$ cat config.mk
export PLATFORM = ihp-sg13g2
export DESIGN_NAME = store_merge_unit
export DESIGN_NICKNAME = d
export VERILOG_FILES = /design/src/rtl/store_merge_unit.sv
export SDC_FILE = /design/constraint.sdc
export NUM_CORES = 1
export LEC_CHECK = 0
export BUFFER_PORTS_ARGS = -buffer_cell sg13g2_buf_4
export CORE_MARGIN = 20
export CORE_UTILIZATION = 54
export DETAILED_ROUTE_END_ITERATION = 7
export GPL_TIMING_DRIVEN = 0
export PLACE_DENSITY = 0.83
export SYNTH_ARGS = -nofsm -noshare
export SYNTH_HDL_FRONTEND = slang
export SYNTH_SLANG_ARGS = --single-unit
$ cat constraint.sdc
create_clock -name clk -period 1.1 [get_ports clk]
set_input_delay 0.055 -clock clk [delete_from_list [all_inputs] [get_ports clk]]
set_output_delay 0.055 -clock clk [all_outputs]
set_load 0.1 [all_outputs]
$ cat src/rtl/store_merge_unit.sv
// store_merge_unit
//
// Store path into a word-only data memory that has no byte enables.
// A word store goes straight to a single write cycle. A byte store runs a
// read-modify-write: it reads the aligned word, replaces one byte lane with
// WriteData[7:0] and writes the merged word back.
//
// Request handshake: Start is the request valid and (state == IDLE), the
// inverse of Busy, is the ready. A request transfers on a rising edge where
// Start=1 and the unit is idle. Start seen while Busy is dropped, not queued.
//
// Ports
//   clk        system clock; all state updates on the rising edge
//   reset      synchronous, active-high reset
//   Start      store request, sampled only in IDLE
//   Addr       byte address; [1:0] selects the byte lane
//   WriteData  store data; byte stores use [7:0]
//   DataType   1 = word store, 0 = byte store
//   MemRData   memory read data, valid the cycle after MemRE
//   MemAddr    word-aligned memory address (zero when no access)
//   MemWData   word written to memory (zero outside WRITE)
//   MemRE      memory read strobe
//   MemWE      memory write strobe
//   Busy       high whenever the unit is not IDLE
//   Done       one-cycle completion pulse
//   AlignErr   pulses with Done for a word store with Addr[1:0] != 0
//   dbg_state  current FSM state, for observation only
module store_merge_unit #(
  parameter int ADDR_WIDTH = 32
) (
  input  logic                  clk,
  input  logic                  reset,
  input  logic                  Start,
  input  logic [ADDR_WIDTH-1:0] Addr,
  input  logic [31:0]           WriteData,
  input  logic                  DataType,
  input  logic [31:0]           MemRData,
  output logic [ADDR_WIDTH-1:0] MemAddr,
  output logic [31:0]           MemWData,
  output logic                  MemRE,
  output logic                  MemWE,
  output logic                  Busy,
  output logic                  Done,
  output logic                  AlignErr,
  output logic [2:0]            dbg_state
);

  typedef enum logic [2:0] {
    IDLE  = 3'd0,
    READ  = 3'd1,
    MERGE = 3'd2,
    WRITE = 3'd3,
    DONE  = 3'd4
  } state_t;

  state_t state, state_next;

  // Request registers, loaded only when a request is accepted in IDLE.
  logic [ADDR_WIDTH-1:0] addr_q;
  logic [31:0]           wdata_q;
  logic                  dtype_q;
  logic                  misalign_q;
  logic [31:0]           merge_q;

  logic [31:0]           merged;
  logic [ADDR_WIDTH-1:0] aligned_addr;

  // Word stores ignore the low address bits entirely: always aligned.
  assign aligned_addr = {addr_q[ADDR_WIDTH-1:2], 2'b00};

  // Byte-lane replacement on the word returned by the READ cycle.
  always_comb begin
    merged = MemRData;
    case (addr_q[1:0])
      2'b00:   merged[7:0]   = wdata_q[7:0];
      2'b01:   merged[15:8]  = wdata_q[7:0];
      2'b10:   merged[23:16] = wdata_q[7:0];
      default: merged[31:24] = wdata_q[7:0];
    endcase
  end

  always_ff @(posedge clk) begin
    if (reset) begin
      state      <= IDLE;
      addr_q     <= '0;
      wdata_q    <= '0;
      dtype_q    <= 1'b0;
      misalign_q <= 1'b0;
      merge_q    <= '0;
    end else begin
      state <= state_next;
      if (state == IDLE && Start) begin
        addr_q     <= Addr;
        wdata_q    <= WriteData;
        dtype_q    <= DataType;
        misalign_q <= DataType & (|Addr[1:0]);
      end
      // MemRData is valid in MERGE, one cycle after the READ strobe.
      if (state == MERGE) begin
        merge_q <= merged;
      end
    end
  end

  always_comb begin
    state_next = state;
    case (state)
      IDLE: begin
        if (Start) begin
          state_next = DataType ? WRITE : READ;
        end
      end
      READ:    state_next = MERGE;
      MERGE:   state_next = WRITE;
      WRITE:   state_next = DONE;
      DONE:    state_next = IDLE;
      default: state_next = IDLE;
    endcase
  end

  // Outputs depend only on state and the request registers, so no input
  // has a combinational path to any output.
  always_comb begin
    MemAddr  = '0;
    MemWData = '0;
    MemRE    = 1'b0;
    MemWE    = 1'b0;
    Done     = 1'b0;
    AlignErr = 1'b0;
    case (state)
      READ: begin
        MemRE   = 1'b1;
        MemAddr = aligned_addr;
      end
      WRITE: begin
        MemWE    = 1'b1;
        MemAddr  = aligned_addr;
        MemWData = dtype_q ? wdata_q : merge_q;
      end
      DONE: begin
        Done     = 1'b1;
        AlignErr = misalign_q;
      end
      default: ;
    endcase
  end

  assign Busy      = (state != IDLE);
  assign dbg_state = state;

endmodule

==> results by stage, run 1 <==
Synthesis:
- Ranked by total cell area, the synthesized netlist is headed by sg13g2_dfrbpq_1 (48%), sg13g2_a21oi_2 (7.0%), sg13g2_nand2_1 (5.9%).
- The commonest cells after synthesis are sg13g2_dfrbpq_1 (101), sg13g2_nand2_1 (84), sg13g2_nor2_1 (66), sg13g2_a21oi_1 (65), sg13g2_nand2_2 (51).
- The share of the Yosys chip area taken by registers is 48.0%.
- After synthesis the netlist holds a flip-flop and latch count of 101.
- The area of the mapped netlist is 0.0103 mm^2.
- The share of synthesized area in the top cell type comes to 48.0%.
- Among all flip-flop cells after synthesis, the most frequent one is sg13g2_dfrbpq_1.
- Synthesis produced a netlist whose cell count is 636.
- The most common cell in the netlist is sg13g2_dfrbpq_1.
- For this run, the number of Yosys warnings is 1.
- Counting distinct cell types in the post-synthesis netlist gives 23.
- The synthesized design spends more area on one cell type than any other, namely sg13g2_dfrbpq_1.
- Averaged over all synthesized cells, the footprint is 16.2 um^2.

CTS:
- The CTS sink count is 101.
- CTS placed an instance of sg13g2_buf_4 at the clock tree root.
- The clock passes through at most 2 buffers.
- The number of buffers added by the clock tree synthesis step is 17.
- CTS built an H-tree with a depth of 4.

Floorplanning:
- The floorplan step set the die width to 178 um.
- The number of placement rows is 35.
- The top-level I/O count is 172.
- For this configuration, the core starts out at a cell density of 56.5%.
- Measured along the y axis, the die boundary spans 178 um.

Place:
- The estimated wirelength of the detail-placed design is 21.5 mm.
- The congestion estimate from routability-driven global placement came to 0.548.
- The setup slack at placement is -0.943 ns.
- The total of buffers placed on input and output ports is 168.

Run status:
- The stage at which the flow ended is 5_1_grt.
- The flow did not finish.
- The first error in the log reads "[ERROR DPL-0038] Utilization greater than 100%, impossible to legalize".

STA:
- The worst endpoint pin kind is a top-level output.
- After global-route timing repair, the worst endpoint was MemWData[23].

GRT:
- The pin count of the biggest net entering global routing is 17.
[kinds of logic after synthesis]
logic type,share of synthesized area (%)
compound gates,17.2
flops,48.0
buf+inv,7.61
mux,2.99
other cells,0.141
simple gates,24.1
[per-stage QoR]
stage	instances	cell area (um^2)	setup TNS, ns
after floorplan	737	11300	-4.73
after global placement	905	13700	0
after detailed placement	951	14000	-57.17
after CTS	1085	17500	-14.31
[repair_timing]
action	CTS
endpoints found under the hold margin	83
pin swaps	11
resized for setup	183
setup buffers	16
endpoints found under the setup margin	164
hold buffers	87
==> run 2, diff against run 1 <==
--- a/config.mk
+++ b/config.mk
@@ -7,10 +7,10 @@
 export LEC_CHECK = 0
 export BUFFER_PORTS_ARGS = -buffer_cell sg13g2_buf_4
 export CORE_MARGIN = 20
-export CORE_UTILIZATION = 54
+export CORE_UTILIZATION = 40
 export DETAILED_ROUTE_END_ITERATION = 7
 export GPL_TIMING_DRIVEN = 0
-export PLACE_DENSITY = 0.83
+export PLACE_DENSITY_LB_ADDON = 0.15
 export SYNTH_ARGS = -nofsm -noshare
 export SYNTH_HDL_FRONTEND = slang
 export SYNTH_SLANG_ARGS = --single-unit
==> run 2 against run 1 <==
  * Synthesized area stayed put
  * Synthesized cell count stayed put
  * The flow now finishes, with violations (max-fanout violations, negative setup slack)
==> results by stage, run 2 <==
Run status:
- The run finished, with violations left.
- The final reports fail on max-fanout violations, negative setup slack.

Synthesis:
- Summing the areas of all xor and xnor instances in the mapped netlist gives 0% of the synthesized area.
- Dividing the synthesized area by the synthesized cell count gives 16.2 um^2.
- The most common cell in the netlist is sg13g2_dfrbpq_1.
- The number of library cell types mapped by synthesis is 23.
- The complex-gate fraction of the synthesized area is 17.2%.
- In the synthesized netlist, the cells that appear most often are sg13g2_dfrbpq_1 (101), sg13g2_nand2_1 (84), sg13g2_nor2_1 (66), sg13g2_a21oi_1 (65), sg13g2_nand2_2 (51).
- The leading register cell type out of synthesis is sg13g2_dfrbpq_1.
- After synthesis, the largest family of logic cells by area is simple AND/OR/NAND/NOR gates.
- After synthesis, the cell types taking the most area are sg13g2_dfrbpq_1 (48%), sg13g2_a21oi_2 (7.0%), sg13g2_nand2_1 (5.9%).
- Multiplexer cells account for 2.99% of the synthesized area.
- The post-synthesis sequential area ratio is 48.0%.
- Summing the areas of all and, or, nand and nor instances in the mapped netlist gives 24.1% of the synthesized area.
- The flop and latch count out of synthesis is 101.
- The synthesized netlist occupies a cell area of 0.0103 mm^2.
- The library cell with the largest summed area after synthesis is sg13g2_dfrbpq_1.
- The post-synthesis cell count is 636.
- For this run, the number of Yosys warnings is 1.
- The area share of the largest cell type after synthesis is 48.0%.

Power:
- Summed over all nets, the switching power comes to 2460 uW.
- The relative contribution of combinational cells to total power is 22.8%.
- The total internal power is 9060 uW.
- Sequential cells burn 47.8% of the power.
- In this run the static leakage power is 0.630 uW.
- IR analysis of the VDD net gives a maximum drop of 19000 uV.
- Net switching is 21.4% of the power.
- The part of the total power dissipated in the clock network is 29.4%.
- Power spread over the standard cell area amounts to 618 mW/mm^2.

Setup path:
- The critical path class is flip-flop to output pin.
- The arrival time of the worst setup path is 1.24 ns.
- Traced cell by cell, the critical path runs through buf_16 > nor3_2 > buf_1 > buf_1 > buf_1 > buf_2 > inv_4 > buf_16.
- In this run the critical register-to-register path is launched from dbg_state[1].
- The data required time of the worst path is 1.04 ns.
- The worst setup path is launched from a flip-flop.
- The capturing point of the worst reg2reg path is wdata_q[12].
- The library cell appearing most often on the critical path is sg13g2_buf_1.
- The setup check on the worst reg-to-reg path leaves a slack of -0.15 ns.
- For the worst flop-to-flop path, the logic depth is 10.
- In this run the worst path has a maximum fanout of 4.
- The critical path's slowest cell is sg13g2_dfrbpq_2.
- The worst setup path is captured at an output pin.
- In this design, the stage delay of the slowest critical-path cell is 0.21 ns.

STA:
- Setup repair after global routing could not meet its margin everywhere.
- The maximum clock skew at final layout is 0.00455 ns.
- The number of hold-slack violations in the final timing report is 0.
- The maximum clock frequency is 0.773 GHz.
- The transition time at the pin with the least slew margin is 0.283 ns.
- The fraction of the cycle the final worst path needs is 118%.
- The number of pins with negative max-slew slack in the final report is 0.
- The final setup violation count is 158.
- The headroom to the max-slew limit is 88.7%.
- Once routing completed, OpenROAD measured the worst setup slack at -0.194 ns.
- The number of max-fanout violations in the final report came to 1.
- The smallest clock period supported by the final layout is computed as 1.29 ns.

GRT:
- The via count of the first global-routing pass is 6033.
- The total grt overflow is 0.
- The initial antenna violation count is 0.
- The pin count of the biggest net entering global routing is 17.
- The first global-routing pass estimated 42.8 mm of wire.
- Global routing consumed, over all layers together, 9.57% of the routing resources.

Min path:
- The classification of the worst-slack hold path is primary input to flip-flop.
- The path with the worst hold slack has its endpoint at merge_q[27].
- Counting instances, the worst hold path has a depth of 4.
- The worst hold path begins at MemRData[27].

Place:
- The total of buffers placed on input and output ports is 168.
- The setup slack at placement is -0.921 ns.
- The total instance count after detailed placement is 951.
- The estimated wirelength of the detail-placed design is 22.2 mm.
- At the end of routability-driven placement, the weighted congestion stood at 0.537.
- The instance area after placement is 0.0140 mm^2.

Floorplanning:
- During tapcell insertion the tool placed 0 well taps.
- The number of placement rows is 41.
- The die boundary height is 201 um.
- The die boundary width is 201 um.
- The core area is 0.0248 mm^2.
- The starting utilization of the core area is 41.5%.
- 172 I/O pins were placed.
- The die footprint is 0.0402 mm^2.

Final layout:
- Leaving out fill and tap cells, the most frequent cell in the layout is sg13g2_buf_4.
- The area growth from synthesis to layout is 81.0%.
- The number of antenna diodes in the final layout is 0.
- In the layout the commonest cells are sg13g2_buf_4 (112), sg13g2_tiehi (101), sg13g2_dfrbpq_1 (97).
- In the final design database the tool counted 1179 nets.
- Excluding fillers, the count of instances in the completed layout stands at 1092.
- The largest registers in the layout are addr_q: 32 flops, merge_q: 32 flops, wdata_q: 32 flops.
- The share of final-layout standard cells stronger than drive strength 1 is 46.2%.
- The final instance area is 0.0187 mm^2.
- Counting the fill cells in the layout gives 992.

CTS:
- The deepest clock path buffer count is 2.
- After clock tree synthesis, the clock-pin slew on the worst setup and hold paths is 0.03 ns.
- The clock tree synthesis step divided the H-tree into 4 levels.
- The clock tree from TritonCTS is done.
- The number of buffers added by the clock tree synthesis step is 17.
- The clock network latency to the later pin of the worst-skew pair is 0.30 ns.
- CTS saw 101 sinks.
- Clock tree synthesis selected as its root buffer the cell sg13g2_buf_8.

Run:
- The tool flagged a number of max-cap violations equal to 0.

Drt:
- The total length of routed wires is 30.2 mm.
- The detailed router placed 5754 vias in this run.
- The iteration count of the initial detailed-routing pass is 4.
- The average wire per standard cell is 27.7 um.
- The count of nets left with antenna violations once routing finished came out at 0.
- Using the TritonRoute via totals, the vias-per-cell ratio works out to 5.27.
- After the first detailed-routing iteration, the DRC count stood at 278.
- The remaining design rule violation count is 0.
run 2: cell counts after synthesis:
No cell type changed its count.
run 2: worst max path at each step:
stage                       startpoint      endpoint  slack, ns  cells past startpoint
final                     dbg_state[1]          Busy      -0.19                      8
after global routing      dbg_state[1]          Busy      -0.27                      8
after CTS                 dbg_state[0]  MemWData[18]      -0.19                      8
after detailed placement  dbg_state[1]   wdata_q[13]      -0.92                     11
after global placement         dtype_q   MemWData[7]     -0.001                      5
after floorplan           dbg_state[1]      AlignErr      -0.31                      3
run 2: stage by stage:
step	total power (uW)	setup TNS [ns]	hold WS [ns]	util, %
final	11500	-16.17	0.0275	75.1
after global routing	11900	-26.75	0.0225	75.1
after CTS	11100	-12.02	0.00525	70.2
after detailed placement	7260	-56.36	0.227	56.5
after global placement	7140	-0.00102	0.225	55.2
after floorplan	6630	-4.73	0.159	-
run 2: cells by family after synthesis:
family / after synthesis
compound gates: 165
flops: 101
mux: 17
other cells: 2
buf+inv: 59
simple gates: 292
run 2: power groups by stage:
stage | Clock, uW | Combinational [uW] | Sequential, uW
final | 3390 | 2630 | 5500
after floorplan | 0 | 1120 | 5520
after global placement | 0 | 1620 | 5530
after detailed placement | 0 | 1720 | 5540
after global routing | 3570 | 2780 | 5520
after CTS | 3440 | 2200 | 5490
run 2: routing by layer:
| layer | GRT usage, % | wire [um] | vias to the layer above |
|---|---|---|---|
| Metal1 | - | - | 2964 |
| Metal2 | 24.0 | 16500 | 2661 |
| Metal3 | 15.1 | 12600 | 129 |
| Metal4 | 0.178 | 1120 | 0 |
| Metal5 | 0 | 0 | - |
run 2: final cells by class:
cell class	count	area [um^2]	share of cell area [%]
Buffer	51	1030	5.50
Clock buffer	21	778	4.17
Clock inverter	11	59.9	0.321
Inverter	4	39.9	0.214
Multi-Input combinational cell	474	4980	26.7
Sequential cell	101	4960	26.6
Tie cell	103	748	4.01
Timing Repair Buffer	327	6070	32.5
run 2: worst max-delay path, delay by kind of cell (launching register included):
family,cells,cell delay (ns)
buffers and inverters,7,0.58
DFF,1,0.21
and+or+nand+nor,1,0.15
run 2: repair_timing:
action	CTS	global route
pin swaps	7	33
endpoints found under the setup margin	163	159
setup buffers	13	26
resized for setup	173	119
endpoints found under the hold margin	75	0
hold buffers	76	0
Note: power is estimated with default switching activity, not from simulation.
